## src/rtl/rv32_pkg.sv

```systemverilog
// rv32_pkg: shared RV32 pipeline constants and fetch FSM state type.
package rv32_pkg;
  localparam int XLEN = 32;
  localparam logic [XLEN-1:0] DEFAULT_RESET_PC = 32'h0000_0000;
  localparam logic [XLEN-1:0] NOP_INSTR = 32'h0000_0013;
  typedef enum logic [1:0] {REQ, WAIT, HOLD} fetch_state_e;
endpackage

```

## src/rtl/fetch_skid_buf.sv

```systemverilog
// fetch_skid_buf: one-entry {pc, instr} holding register for responses IF/ID cannot take yet.
module fetch_skid_buf
  import rv32_pkg::*;
(
  input  logic            clk,
  input  logic            rst_n,
  input  logic            load_i,
  input  logic            clear_i,
  input  logic [XLEN-1:0] pc_i,
  input  logic [XLEN-1:0] instr_i,
  output logic            valid_o,
  output logic [XLEN-1:0] pc_o,
  output logic [XLEN-1:0] instr_o
);
  always_ff @(posedge clk or negedge rst_n) begin
    if (!rst_n) begin
      valid_o <= 1'b0;
      pc_o    <= '0;
      instr_o <= NOP_INSTR;
    end else if (clear_i) begin
      valid_o <= 1'b0;
    end else if (load_i) begin
      valid_o <= 1'b1;
      pc_o    <= pc_i;
      instr_o <= instr_i;
    end
  end
endmodule

```

## src/rtl/fetch_stage.sv

```systemverilog
// fetch_stage: RV32 instruction fetch; owns the PC, fetches one word at a time, feeds IF/ID.
module fetch_stage
  import rv32_pkg::*;
#(
  parameter logic [XLEN-1:0] RESET_PC = DEFAULT_RESET_PC
) (
  input  logic            clk,
  input  logic            rst_n,
  output logic            imem_req_valid,
  output logic [XLEN-1:0] imem_req_addr,
  input  logic            imem_req_ready,
  input  logic            imem_rsp_valid,
  input  logic [XLEN-1:0] imem_rsp_data,
  input  logic            pc_sel,
  input  logic [XLEN-1:0] pc_target,
  input  logic            stall,
  output logic            if_valid,
  output logic [XLEN-1:0] if_pc,
  output logic [XLEN-1:0] if_instr
);
  fetch_state_e    state_q, state_d;
  logic [XLEN-1:0] pc_q, pc_d, req_pc_q, req_pc_d;
  logic [XLEN-1:0] if_pc_q, if_pc_d, if_instr_q, if_instr_d;
  logic            req_valid_q, discard_q, discard_d, if_valid_q, if_valid_d;
  logic            accept, skid_load, skid_clear, skid_valid;
  logic [XLEN-1:0] skid_pc, skid_instr;

  fetch_skid_buf u_skid (
    .clk     (clk),
    .rst_n   (rst_n),
    .load_i  (skid_load),
    .clear_i (skid_clear),
    .pc_i    (req_pc_q),
    .instr_i (imem_rsp_data),
    .valid_o (skid_valid),
    .pc_o    (skid_pc),
    .instr_o (skid_instr)
  );

  assign accept         = req_valid_q && imem_req_ready;
  assign imem_req_valid = req_valid_q;
  assign imem_req_addr  = pc_q;
  assign if_valid       = if_valid_q;
  assign if_pc          = if_pc_q;
  assign if_instr       = if_valid_q ? if_instr_q : NOP_INSTR;

  always_comb begin
    state_d    = state_q;
    pc_d       = accept ? pc_q + XLEN'(4) : pc_q;
    req_pc_d   = accept ? pc_q : req_pc_q;
    discard_d  = discard_q;
    if_valid_d = if_valid_q && stall;
    if_pc_d    = if_pc_q;
    if_instr_d = if_instr_q;
    skid_load  = 1'b0;
    skid_clear = 1'b0;
    if (pc_sel) begin
      // A request still in flight after the redirect leaves a stale response to drop.
      pc_d       = pc_target & ~XLEN'(3);
      if_valid_d = 1'b0;
      skid_clear = 1'b1;
      discard_d  = (state_q == WAIT && !imem_rsp_valid) || accept;
      state_d    = discard_d ? WAIT : REQ;
    end else begin
      case (state_q)
        REQ: state_d = accept ? WAIT : REQ;
        WAIT: if (imem_rsp_valid) begin
          state_d   = REQ;
          discard_d = 1'b0;
          if (!discard_q && (!if_valid_q || !stall)) begin
            if_valid_d = 1'b1;
            if_pc_d    = req_pc_q;
            if_instr_d = imem_rsp_data;
          end else if (!discard_q) begin
            skid_load = 1'b1;
            state_d   = HOLD;
          end
        end
        HOLD: if (!stall) begin
          state_d    = REQ;
          if_valid_d = skid_valid;
          if_pc_d    = skid_pc;
          if_instr_d = skid_instr;
          skid_clear = 1'b1;
        end
        default: state_d = REQ;
      endcase
    end
  end

  always_ff @(posedge clk or negedge rst_n) begin
    if (!rst_n) begin
      state_q     <= REQ;
      pc_q        <= RESET_PC;
      req_pc_q    <= RESET_PC;
      req_valid_q <= 1'b0;
      discard_q   <= 1'b0;
      if_valid_q  <= 1'b0;
      if_pc_q     <= RESET_PC;
      if_instr_q  <= NOP_INSTR;
    end else begin
      state_q     <= state_d;
      pc_q        <= pc_d;
      req_pc_q    <= req_pc_d;
      req_valid_q <= state_d == REQ;
      discard_q   <= discard_d;
      if_valid_q  <= if_valid_d;
      if_pc_q     <= if_pc_d;
      if_instr_q  <= if_instr_d;
    end
  end
endmodule
```

## config.mk

```make
export PLATFORM = asap7
export DESIGN_NAME = fetch_stage
export DESIGN_NICKNAME = d
export VERILOG_FILES = /design/src/rtl/rv32_pkg.sv /design/src/rtl/fetch_skid_buf.sv /design/src/rtl/fetch_stage.sv
export SDC_FILE = /design/constraint.sdc
export NUM_CORES = 1
export LEC_CHECK = 0
export ABC_AREA = 1
export ABC_CLOCK_PERIOD_IN_PS = 230
export BUFFER_PORTS_ARGS = -buffer_cell BUFx4_ASAP7_75t_R
export CAP_MARGIN = 20
export CORE_UTILIZATION = 55
export CORNER = BC
export CTS_BUF_LIST = BUFx8_ASAP7_75t_R
export DETAILED_ROUTE_END_ITERATION = 8
export PLACE_DENSITY = 0.81
export SYNTH_ARGS = -nofsm -noshare
export SYNTH_HDL_FRONTEND = slang
export SYNTH_SLANG_ARGS = --single-unit
```

## constraint.sdc

```tcl
# times in ps, capacitances in fF
create_clock -name clk -period 230 [get_ports clk]
set_input_delay 11.5 -clock clk [delete_from_list [all_inputs] [get_ports clk]]
set_output_delay 11.5 -clock clk [all_outputs]
set_load 5 [all_outputs]
```

; ---- Word-level counts from Yosys, hierarchy flattened
; Index checks and enable logic that the tools add are counted.
[classes]
muxes = 37
n_reduce_logical = 20
bitwise_logic = 2
n_eq_ne = 5
add_sub_neg = 1
[op_table]
columns = operator, n
row1 = 32-bit two-way mux, 9
row2 = 32-bit one-hot mux with 2 select lines, 2
row3 = "32-bit by 3-bit adder with 32-bit output, second input constant", 1
row4 = 1-bit two-way mux, 19
row5 = 2-bit two-way mux, 5
row6 = 2-bit nonzero test, 5
row7 = 2-bit one-hot mux with 3 select lines, 1
row8 = 5-bit AND reduction, 1
row9 = 1-bit logical AND, 4
row10 = 1-bit logical NOT, 4
row11 = 2-bit logical NOT, 2
row12 = "2-bit inequality test, second input constant", 2
row13 = 2-bit AND reduction, 2
row14 = "2-bit by 1-bit equality test with 1-bit output, second input constant", 1
row15 = "2-bit equality test, second input constant", 1
row16 = 1-bit logical OR, 2
row17 = "2-bit by 1-bit inequality test with 1-bit output, second input constant", 1
row18 = 1-bit NOT, 2
row19 = 1-bit one-hot mux with 2 select lines, 1
[totals]
out_inout_bits = 98
ff_bits = 198

; ---- Depth between registers and ports, before layout
; Gate-level depths: netlist (run 1).
[depth]
word_depth = 9
ltp_mapped = 8

; ---- By module
; Synthesis (run 1) repeated with hierarchy kept, for this count alone.
[unflattened]
hier_cells = 1216
hier_area_um2 = 169.726
[modules_own_cells]
columns = module, area_each_um2, cells_each, instances
row1 = fetch_stage, 113.666, 862, 1
row2 = fetch_skid_buf, 56.060, 354, 1

; ---- Worst setup path after synthesis (run 1)
; No wires, ideal clock.
[synth_path]
kind = reg-to-reg
from = reg pc_q[3], in the netlist imem_req_addr[3]
to = reg pc_q[13], in the netlist imem_req_addr[13]
path_buffers = 0
arrival_time_ps = 180.2
stages_incl_launch_ff = 7
path_slack_ps = 35.1
setup_time_ps = 14.8
synth_period_minus_slack_ps = 194.9
cell_sequence = DFFASRHQNx1 > NOR2x1 > NAND2x2 > NOR2x1 > NAND2x1 > XOR2x2 > AO21x1
[synth_between]
elab_chain_cells = 3
[synth_lines]
columns = item, line
row1 = from (decl), fetch_stage.sv:22  ; logic [XLEN-1:0] pc_q, pc_d, req_pc_q, req_pc_d;
row2 = from (signal assigned), fetch_stage.sv:103  ; pc_q <= pc_d;
row3 = 32-bit by 3-bit adder with 32-bit output, fetch_stage.sv:49  ; pc_d = accept ? pc_q + XLEN'(4) : pc_q;
row4 = 32-bit two-way mux, fetch_stage.sv:49
row5 = 32-bit two-way mux, fetch_stage.sv:57  ; if (pc_sel) begin
; Every way passes these cells. The select of a mux whose other input is x is not followed.
; A chain may end at the register's enable or synchronous reset.

; ---- Worst setup path after layout (run 1)
[layout_path]
from = reg state_q[1]
to = reg if_instr_q[24]
[layout_between]
elab_chain_cells = 3
word_cells_on_any_way = 8
cone_classes = 5 x eq/ne / 1 x mux / 2 x reduce/logical
[layout_lines]
columns = item, line
row1 = from (decl), fetch_stage.sv:21  ; fetch_state_e state_q, state_d;
row2 = from (signal assigned), fetch_stage.sv:102  ; state_q <= state_d;
row3 = 2-bit by 1-bit equality test with 1-bit output / 2-bit equality test (equally long branches), fetch_stage.sv:65  ; case (state_q)
row4 = "2-bit by 1-bit inequality test with 1-bit output (no source line), or another cell as far along", n/a
row5 = 5-bit AND reduction (no source line), n/a
row6 = to (signal assigned), fetch_stage.sv:109  ; if_instr_q <= if_instr_d;
row7 = to (decl), fetch_stage.sv:23  ; logic [XLEN-1:0] if_pc_q, if_pc_d, if_instr_q, if_instr_d;
; Parallel ways exist; a longest one is shown, timed or not.

==> results.sh, run 1 <==
export IMPL_outcome="finished clean"
export IMPL_synthCells=1050
export IMPL_die_area_um2=337
export IMPL_m4_wirelength_um=338
export IMPL_clk_pin_slew_ps=18
export IMPL_globalRoutem3Util_pct=20.7
export IMPL_placement_setup_worst_slack_ps=18.9
export IMPL_gp_congestion=0.553
export IMPL_die_width_um=18.4
export IMPL_worst_setup_path_startpoint="state_q[1]$_DFF_PN0_"
export IMPL_ctsLongestPathBuffers=2
export IMPL_drt_drc_violations_left=0
export IMPL_overflow=0
export IMPL_grtUsagem2_pct=25.7
export IMPL_synth_area_per_cell_um2=0.140
export IMPL_grt_max_degree=126
export IMPL_worst_endpoint_required_ps=265
export IMPL_worst_slew_margin_rel_pct=57.2
export IMPL_worst_clock_skew_ps=4.95
export IMPL_die_h_um=18.4
export IMPL_dr_first_iter_drc_count=241
export IMPL_final_nets=1571
export IMPL_grt_first_pass_wirelength_mm=4.71
export IMPL_postLayoutSetupSlackWorst_ps=10.1
export IMPL_critical_path_top_delay_family="flip-flops"
export IMPL_worstReg2RegStart="state_q[1]$_DFF_PN0_"
export IMPL_port_buffers=161
export IMPL_finalSetupViolations=0
export IMPL_placed_instance_count=1478
export IMPL_clkLatencyLatePin_ps=50
export IMPL_gr_usage_all_layers_pct=10.4
export IMPL_power_mw=4.67
export IMPL_yosys_warnings=1
export IMPL_end_kind="flop"
export IMPL_path_cells="INVx1, NOR2x1, NAND2x1, OA21x2, NOR2x2, BUFx24, NOR2x1, AO21x1"
export IMPL_critical_path_arrival_ps=255
export IMPL_routed_wire_length_on_m3_mm=1.38
export IMPL_synthXorXnorAreaFrac_pct=1.53
export IMPL_finish_cell_count_without_fillers=1634
export IMPL_power_per_cell_area_nw_per_um2=24800
export IMPL_rsz_0062_raised_after_global_routing="no"
export IMPL_layout_worst_path_cycle_share_pct=95.6
export IMPL_io_pins=168
export IMPL_synth_comb_area_leader="simple AND/OR/NAND/NOR gates"
export IMPL_cap_viol_max_count=0
export IMPL_layout_min_cycle_time_ps=220
export IMPL_achievable_frequency_mhz=4550
export IMPL_number_of_global_route_vias_before_repair=9727
export IMPL_avgRoutedWirePerCell_um=1.74
export IMPL_dp_hpwl_mm=1.96
export IMPL_multi_input_area_um2=65.1
export IMPL_fin_tns_setup_ps=0
export IMPL_synth_simple_gate_area_share_pct=22.3
export IMPL_synthArstFlopShare_pct=100
export IMPL_critical_path_peak_fanout=62
export IMPL_floorplan_rows=60
export IMPL_drtAntennaViolNets=0
export IMPL_netlist_area_um2=147
export IMPL_finalHoldViolCount=0
export IMPL_cts_tree="done"
export IMPL_synth_cell_type_count=29
export IMPL_report_final_slew_viol_count=0
export IMPL_ff_latch_count_synth=190
export IMPL_leakagePower_nw=93.9
export IMPL_first_pass_iters=3
export IMPL_clock_tree_root_cell="BUFx8_ASAP7_75t_R"
export IMPL_area_growth_synth_to_final_pct=27.8
export IMPL_cts_htree_levels=4
export IMPL_initial_core_util_pct=55.7
export IMPL_synth_ff_type="DFFASRHQNx1_ASAP7_75t_R"
export IMPL_detail_route_vias_per_cell=6.36
export IMPL_hp_start="pc_target[31]"
export IMPL_m4_usage_pct=3.15
export IMPL_clock_sink_count=190
export IMPL_layout_area_seq_um2=72.0
export IMPL_yosys_area_share_adder_pct=0
export IMPL_placeableCoreArea_um2=264
export IMPL_detail_route_wirelength_m2_mm=1.07
export IMPL_diodes_inserted=0
export IMPL_timing_hold_worst_class="primary input to flop"
export IMPL_start_kind="flop"
export IMPL_synth_compound_area_share_pct=20.3
export IMPL_drive_above_1_share_pct=29.5
export IMPL_vdd_drop_max_mv=10.6
export IMPL_slowest_library_cell_on_the_worst_path="DFFASRHQNx1_ASAP7_75t_R"
export IMPL_route_vias_total=10400
export IMPL_cp_common_cell="NOR2x1_ASAP7_75t_R"
export IMPL_fillCellCount=1301
export IMPL_synth_yosys_seq_area_share_pct=48.9
export IMPL_detail_route_wirelength_mm=2.85
export IMPL_worst_tran_pin_value_ps=137
export IMPL_critical_path_max_stage_delay_ps=57
export IMPL_numCtsBuffers=17
export IMPL_worst_setup_path_type="flop to flop"
export IMPL_top_usage_layer="M2"
export IMPL_critical_path_buf_inv_count=2
sequential cells by signal, summed over array words and instances (netlist names):
name            count
discard_q           1
imem_req_valid      1
u_skid.valid_o      1
if_instr_q         32
state_q             2
if_pc              30
req_pc_q           30
u_skid.pc_o        30
if_valid            1
imem_req_addr      30
u_skid.instr_o     32
through the flow:
step | utilization (%) | hold WS (ps) | cell area, um2
floorplan | - | -14.3 | 156
global placement | 65.6 | 31.2 | 173
detailed placement | 65.6 | 31.4 | 173
CTS | 70.9 | 0.0864 | 187
global route | 71.2 | 0.666 | 188
finish | 71.2 | 1.16 | 188
cell usage after synthesis, types with 3 or more instances:
master                   instances  area (um2)
NOR2x2_ASAP7_75t_R               3       0.437
AO21x1_ASAP7_75t_R             174        15.2
AND2x2_ASAP7_75t_R              11       0.962
BUFx2_ASAP7_75t_R               48        3.50
OAI21x1_ASAP7_75t_R             23        2.68
AOI22x1_ASAP7_75t_R             13        1.90
DFFASRHQNx1_ASAP7_75t_R        190        72.0
AO22x1_ASAP7_75t_R              15        1.97
OA21x2_ASAP7_75t_R              68        6.94
NAND2x1_ASAP7_75t_R            114        9.97
XOR2x2_ASAP7_75t_R              14        2.25
AOI21x1_ASAP7_75t_R              3       0.350
NOR2x1_ASAP7_75t_R             233        20.4
BUFx3_ASAP7_75t_R               20        1.75
AND3x1_ASAP7_75t_R               6       0.525
INVx1_ASAP7_75t_R               99        4.33
cell families after synthesis:
group / Yosys count
compound gates: 301
buf+inv: 173
other cells: 2
xor+xnor: 14
flops: 190
simple gates: 370
tightest hold or removal path, delay by kind of cell:
family	cells	cell delay, ps
buffers and inverters	3	41
AOI/OAI and AO/OA	2	13
cells in the final DEF (no fill, tap or decap), drive strengths merged:
master | Yosys | routed
BUF | 70 | 327
NOR2 | 236 | 236
DFFASRHQN | 190 | 190
TIEHI | 1 | 190
AO21 | 174 | 174
NAND2 | 115 | 115
INV | 103 | 114
OA21 | 68 | 68
OAI21 | 23 | 23
AO22 | 15 | 15
XOR2 | 14 | 14
AOI22 | 13 | 13
AND2 | 11 | 11
AND3 | 6 | 6
TIELO | 1 | 4
CKINVDC | 0 | 4
AOI21 | 3 | 3
NAND3 | 2 | 2
AO32 | 1 | 1
OAI22 | 1 | 1
AO31 | 1 | 1
AO221 | 1 | 1
OA211 | 1 | 1
timing repair:
item / in CTS / in global routing
gates resized for setup: 0 / 2
setup buffers: 0 / 1
endpoints found under the hold margin: 134 / 2
hold buffers: 120 / 2
endpoints found under the setup margin: 0 / 19
per-layer routing:
layer  vias up  part of all wire [%]
M1        4038                     -
M2        5611                    38
M3         672                    48
M4          74                    12
M5           0                   2.0
M6           0                     0
M7           -                     0
report_power, final:
part	internal [mW]	leakage, nW	switching, mW
registers	1.71	22.9	0.258
logic	0.896	67.5	0.947
clock network	0.378	3.63	0.482
total	2.98	93.9	1.69
final timing paths:
check                           slack (ps)  cells past startpoint                       endpoint
worst max-delay path                    10                      8     if_instr_q[24]$_DFFE_PN0P_
worst max register to register          10                      8     if_instr_q[24]$_DFFE_PN0P_
max in group asynchronous              141                      5  u_skid.instr_o[6]$_DFFE_PN0P_
worst min-delay path                     1                      5  imem_req_addr[31]$_DFFE_PN0P_
worst min register to register          49                      2          if_pc[19]$_DFFE_PN0P_
min in group asynchronous                7                      4      if_instr_q[4]$_DFFE_PN1P_
layout make-up:
| class | count | share of cell area, % |
|---|---|---|
| inverter | 103 | 2.44 |
| multi-input combinational | 685 | 34.6 |
| clock buffer | 17 | 1.58 |
| clock inverter | 15 | 1.18 |
| tie | 194 | 4.51 |
| timing repair buffer | 310 | 15.5 |
| tap | 120 | 1.86 |
| sequential | 190 | 38.3 |
(Power assumes the default switching activity.)
==> run 2: changes to the inputs <==
- ABC_CLOCK_PERIOD_IN_PS: 230 -> 260
- HOLD_SLACK_MARGIN: not set -> 2.0
- clock period: 230 -> 260 ps (I/O delays scaled with it)
==> results.sh, run 2 (same netlist as run 1, synthesis figures left out) <==
export IMPL_worst_slew_margin_rel_pct=55.0
export IMPL_drive_above_1_share_pct=28.9
export IMPL_outcome="finished clean"
export IMPL_avgRoutedWirePerCell_um=1.74
export IMPL_grt_max_degree=87
export IMPL_gr_usage_all_layers_pct=10.3
export IMPL_detail_route_vias_per_cell=6.47
export IMPL_cap_viol_max_count=0
export IMPL_reg2reg_depth=8
export IMPL_dr_first_iter_drc_count=303
export IMPL_r2r_end="if_pc[7]$_DFFE_PN0P_"
export IMPL_placeableCoreArea_um2=264
export IMPL_drt_drc_violations_left=0
export IMPL_cts_tree="done"
export IMPL_worstHoldPathCells=4
export IMPL_overflow=0
export IMPL_clock_sink_count=190
export IMPL_initial_core_util_pct=55.7
export IMPL_die_h_um=18.4
export IMPL_gp_congestion=0.563
export IMPL_rsz_0062_raised_after_global_routing="no"
export IMPL_report_final_slew_viol_count=0
export IMPL_leading_cell_types_in_the_layout_fill_and_taps_excluded="NOR2x1_ASAP7_75t_R (233), DFFASRHQNx1_ASAP7_75t_R (190), TIEHIx1_ASAP7_75t_R (190), AO21x1_ASAP7_75t_R (174), BUFx4_ASAP7_75t_R (161)"
export IMPL_critical_path_arrival_ps=264
export IMPL_finalHoldViolCount=0
export IMPL_worst_path_stages=8
export IMPL_clock_tree_root_cell="BUFx8_ASAP7_75t_R"
export IMPL_die_width_um=18.4
export IMPL_critical_path_buf_inv_count=2
export IMPL_die_area_um2=337
export IMPL_leakagePower_nw=91.7
export IMPL_worst_clock_skew_ps=4.57
export IMPL_layout_min_cycle_time_ps=230
export IMPL_detail_route_wirelength_mm=2.83
export IMPL_cts_htree_levels=4
export IMPL_critical_path_top_delay_family="flip-flops"
export IMPL_grt_first_pass_wirelength_mm=4.65
export IMPL_area_growth_synth_to_final_pct=26.0
export IMPL_vdd_drop_max_mv=9.14
export IMPL_numCtsBuffers=17
export IMPL_first_pass_iters=4
export IMPL_io_pins=168
export IMPL_drtAntennaViolNets=0
export IMPL_layout_worst_path_cycle_share_pct=88.5
export IMPL_min_to="imem_req_addr[8]$_DFFE_PN0P_"
export IMPL_timing_hold_worst_class="primary input to flop"
export IMPL_critical_path_peak_fanout=42
export IMPL_dp_hpwl_mm=1.96
export IMPL_ctsLongestPathBuffers=2
export IMPL_fin_util_pct=70.2
export IMPL_port_buffers=161
export IMPL_power_per_cell_area_nw_per_um2=22100
export IMPL_clk_pin_slew_ps=17
export IMPL_number_of_global_route_vias_before_repair=9542
export IMPL_fin_tns_setup_ps=0
export IMPL_worst_tran_pin_value_ps=144
export IMPL_critical_path_max_stage_delay_ps=56
export IMPL_largest_registers_in_the_final_layout="if_instr_q (32), u_skid.instr_o (32)"
export IMPL_end_kind="flop"
export IMPL_worst_r2r_setup_slack_ps=30
export IMPL_post_cts_resized=0
export IMPL_hp_start="pc_target[8]"
export IMPL_slowest_library_cell_on_the_worst_path="DFFASRHQNx1_ASAP7_75t_R"
export IMPL_final_nets=1560
export IMPL_finalSetupViolations=0
export IMPL_worstReg2RegStart="state_q[1]$_DFF_PN0_"
export IMPL_worst_endpoint_required_ps=294
export IMPL_clkLatencyLatePin_ps=50
export IMPL_start_kind="flop"
export IMPL_path_cells="INVx1, NOR2x1, NAND2x1, OA21x2, NOR2x2, BUFx6f, NAND2x1, OA21x2"
export IMPL_power_mw=4.10
export IMPL_diodes_inserted=0
export IMPL_worst_setup_path_type="flop to flop"
export IMPL_whs_ps=3.16
export IMPL_achievable_frequency_mhz=4350
export IMPL_route_vias_total=10500
export IMPL_floorplan_rows=60
export IMPL_mostFrequentLayoutCell="NOR2x1_ASAP7_75t_R"
run 2: cell count changes in the layout (fill, tap and decap cells not counted), sizes merged:
cell	before	now
CKINVDC	4	1
BUF	327	317
INV	114	116
run 2: through the flow:
| stage | area (um2) | cells | setup slack [ps] |
|---|---|---|---|
| 6_report | 185 | 1623 | 30.0 |
| 4_1_cts | 185 | 1623 | 42.2 |
| 5_1_grt | 185 | 1623 | 26.4 |
| 3_5_place_dp | 172 | 1471 | 44.1 |
| 3_3_place_gp | 172 | 1471 | 47.4 |
| 2_1_floorplan | 156 | 1242 | 65.1 |
run 2: layout make-up:
cell class,instances,area [um2]
Sequential cell,190,72.0
Timing Repair Buffer,299,27.4
Tie cell,194,8.49
Inverter,103,4.59
Clock buffer,18,3.15
Multi-Input combinational cell,685,65.0
Clock inverter,14,1.34
Tap cell,120,3.50
Fill cell,1307,78.7
run 2: worst max-delay path by stage:
stage	from	to	slack, ps
after floorplan	imem_req_addr[3]$_DFFE_PN0P_	imem_req_addr[13]$_DFFE_PN0P_	65
after global placement	imem_req_addr[3]$_DFFE_PN0P_	imem_req_addr[13]$_DFFE_PN0P_	47
after detailed placement	state_q[0]$_DFF_PN0_	if_pc[14]$_DFFE_PN0P_	44
after CTS	imem_req_addr[3]$_DFFE_PN0P_	imem_req_addr[25]$_DFFE_PN0P_	42
after global routing	state_q[0]$_DFF_PN0_	if_pc[14]$_DFFE_PN0P_	26
final	state_q[1]$_DFF_PN0_	if_pc[7]$_DFFE_PN0P_	30
run 2: worst reg2reg max path: stages (launching register included):
cell	delay, ps
DFFASRHQNx1_ASAP7_75t_R	56
INVx1_ASAP7_75t_R	14
NOR2x1_ASAP7_75t_R	14
NAND2x1_ASAP7_75t_R	11
OA21x2_ASAP7_75t_R	21
NOR2x2_ASAP7_75t_R	12
BUFx6f_ASAP7_75t_R	20
NAND2x1_ASAP7_75t_R	50
OA21x2_ASAP7_75t_R	18
run 2: per-layer routing:
layer  GRT usage [%]  routed length, um
M7                 0                  0
M6                 0                  0
M5              2.36                 64
M4              2.93                319
M3              20.2               1380
M2              25.2               1060
run 2: repair_timing:
| item | in CTS | in global routing |
|---|---|---|
| hold endpoints to repair | 133 | 0 |
| hold buffers | 120 | 0 |
| setup buffers | 0 | 0 |
run 2: where the power goes:
group          internal, mW  switching (mW)  leakage [nW]
Combinational         0.780           0.825          65.3
Clock                 0.342           0.408          3.55
Sequential             1.51           0.238          22.9
==> run 3: changes to the inputs <==
- ABC_AREA: 1 -> 0
- RECOVER_POWER: not set -> 100
==> results.sh, run 3 <==
export IMPL_outcome="finished clean"
export IMPL_cts_tree="done"
export IMPL_critical_path_top_delay_family="buffers and inverters"
export IMPL_holdBufCountCts=134
export IMPL_finish_cell_count_without_fillers=1562
export IMPL_synthCells=967
export IMPL_leading_area_contributor_after_synthesis="DFFASRHQNx1_ASAP7_75t_R"
export IMPL_yosys_warnings=1
export IMPL_initial_core_util_pct=55.9
export IMPL_routed_wire_length_on_m3_mm=1.48
export IMPL_cap_viol_max_count=0
export IMPL_dr_first_iter_drc_count=267
export IMPL_worst_setup_path_startpoint="imem_req_valid$_DFF_PN0_"
export IMPL_drive_above_1_share_pct=37.3
export IMPL_clock_tree_root_cell="BUFx8_ASAP7_75t_R"
export IMPL_critical_path_arrival_ps=287
export IMPL_start_kind="flop"
export IMPL_grt_max_degree=68
export IMPL_placement_setup_worst_slack_ps=35.1
export IMPL_io_pins=168
export IMPL_slowest_library_cell_on_the_worst_path="BUFx2_ASAP7_75t_R"
export IMPL_netlist_area_um2=143
export IMPL_floorplan_rows=59
export IMPL_fillCellCount=1301
export IMPL_detail_route_vias_per_cell=6.79
export IMPL_report_final_slew_viol_count=0
export IMPL_area_growth_synth_to_final_pct=29.0
export IMPL_ff_latch_count_synth=190
export IMPL_drtAntennaViolNets=0
export IMPL_synth_area_per_cell_um2=0.148
export IMPL_overflow=0
export IMPL_synth_area_top_cells="DFFASRHQNx1_ASAP7_75t_R (50%), OA21x2_ASAP7_75t_R (7.1%), AOI21x1_ASAP7_75t_R (5.1%)"
export IMPL_post_cts_resized=0
export IMPL_worst_tran_pin_value_ps=267
export IMPL_fin_util_pct=72.1
export IMPL_worst_endpoint_required_ps=295
export IMPL_vdd_drop_max_mv=11.4
export IMPL_timing_hold_worst_class="primary input to flop"
export IMPL_clkLatencyLatePin_ps=50
export IMPL_path_cells="INVx1, NAND2x2, BUFx2, NAND2x1, OA21x2"
export IMPL_number_of_global_route_vias_before_repair=9731
export IMPL_ctsLongestPathBuffers=2
export IMPL_critical_path_peak_fanout=41
export IMPL_synth_cell_type_count=37
export IMPL_synth_ff_type="DFFASRHQNx1_ASAP7_75t_R"
export IMPL_layout_worst_path_cycle_share_pct=96.9
export IMPL_dp_hpwl_mm=2.06
export IMPL_end_kind="flop"
export IMPL_clock_sink_count=190
export IMPL_final_nets=1501
export IMPL_worst_slew_margin_rel_pct=16.5
export IMPL_postLayoutSetupSlackWorst_ps=8.04
export IMPL_yosysMostFrequentCell="DFFASRHQNx1_ASAP7_75t_R"
export IMPL_m4_wirelength_um=363
export IMPL_worst_clock_skew_ps=4.41
export IMPL_first_pass_iters=4
export IMPL_placed_instance_count=1388
export IMPL_leading_cell_types_in_the_layout_fill_and_taps_excluded="DFFASRHQNx1_ASAP7_75t_R (190), TIEHIx1_ASAP7_75t_R (190), BUFx4_ASAP7_75t_R (160), BUFx2_ASAP7_75t_R (157), OA21x2_ASAP7_75t_R (99)"
export IMPL_gr_usage_all_layers_pct=11.3
export IMPL_largest_registers_in_the_final_layout="if_instr_q (32), u_skid.instr_o (32)"
export IMPL_diodes_inserted=0
export IMPL_die_width_um=18.1
export IMPL_achievable_frequency_mhz=3970
export IMPL_synthArstFlopShare_pct=100
export IMPL_critical_path_buf_inv_count=2
export IMPL_worstReg2RegStart="imem_req_valid$_DFF_PN0_"
export IMPL_drt_drc_violations_left=0
export IMPL_synth_yosys_seq_area_share_pct=50.4
export IMPL_avgRoutedWirePerCell_um=1.95
export IMPL_numCtsBuffers=17
export IMPL_grt_first_pass_wirelength_mm=4.88
export IMPL_finalHoldViolCount=0
export IMPL_leakagePower_nw=93.6
export IMPL_power_per_cell_area_nw_per_um2=25900
export IMPL_port_buffers=161
export IMPL_hp_start="pc_target[27]"
export IMPL_die_h_um=18.1
export IMPL_synth_top_area_share_pct=50.4
export IMPL_synthTopCellsByCount="DFFASRHQNx1_ASAP7_75t_R (190), OA21x2_ASAP7_75t_R (99), AO21x1_ASAP7_75t_R (83)"
export IMPL_fin_tns_setup_ps=0
export IMPL_die_area_um2=328
export IMPL_cts_htree_levels=4
export IMPL_worst_setup_path_type="flop to flop"
export IMPL_detail_route_wirelength_m2_mm=1.09
export IMPL_layout_min_cycle_time_ps=252
export IMPL_cts_post_setup_buffers_inserted=0
export IMPL_clk_pin_slew_ps=17
export IMPL_finalSetupViolations=0
export IMPL_gp_congestion=0.575
export IMPL_critical_path_max_stage_delay_ps=62
export IMPL_route_vias_total=10600
export IMPL_placeableCoreArea_um2=255
export IMPL_detail_route_wirelength_mm=3.04
export IMPL_rsz_0062_raised_after_global_routing="no"
==> run 3: tightest hold or removal path, delay by kind of cell <==
kind | cells | cell delay [ps]
buf+inv | 3 | 40
compound gates | 1 | 15
==> run 3: per-stage QoR <==
| step | cell area (um2) | hold slack (ps) | power [mW] |
|---|---|---|---|
| 2_1_floorplan | 151 | -12.8 | 3.46 |
| 3_3_place_gp | 169 | 31.8 | 3.89 |
| 3_5_place_dp | 169 | 31.9 | 3.91 |
| 4_1_cts | 184 | 2.02 | 4.77 |
| 5_1_grt | 184 | 2.17 | 4.90 |
| 6_report | 184 | 4.74 | 4.77 |
==> run 3: area by class of cell <==
class	instances	area, um2	area share (%)
clock buffer	18	3.15	1.71
clock inverter	14	2.89	1.57
inverter	72	3.15	1.71
multi-input combinational	627	62.1	33.7
sequential	190	72.0	39.1
tap	118	3.44	1.87
tie	194	8.49	4.61
timing repair buffer	329	29.1	15.8
==> run 3: logic make-up (layout without fill, tap and decap cells) <==
group | count (synthesis) | after routing | synth area share [%]
and+or+nand+nor | 317 | 317 | 20.0
AOI/OAI and AO/OA | 297 | 297 | 21.8
DFF | 190 | 190 | 50.4
buffers and inverters | 148 | 433 | 6.26
xor gates and xnor gates | 13 | 13 | 1.51
other | 2 | 194 | 0.0612
==> run 3: final timing paths <==
kind                                                 endpoint  slack, ps  depth (start not counted)
worst min-delay path            imem_req_addr[27]$_DFFE_PN0P_          5                          4
min in group asynchronous            req_pc_q[26]$_DFFE_PN0P_         30                          3
worst min register to register          if_pc[19]$_DFFE_PN0P_         38                          1
max in group asynchronous            req_pc_q[22]$_DFFE_PN0P_         87                          4
worst max register to register        req_pc_q[6]$_DFFE_PN0P_          8                          5
worst max-delay path                  req_pc_q[6]$_DFFE_PN0P_          8                          5
==> run 3: per-layer routing <==
layer,part of all wire [%],global-route usage [%]
M7,0,0
M6,0,0
M5,3.5,2.81
M4,12,3.11
M3,49,22.4
M2,36,27.5
==> run 3: where the power goes <==
| group | internal (mW) | total [mW] | switching [mW] |
|---|---|---|---|
| sequential | 1.74 | 2.14 | 0.394 |
| combinational | 0.931 | 1.83 | 0.898 |
| clock | 0.356 | 0.801 | 0.445 |
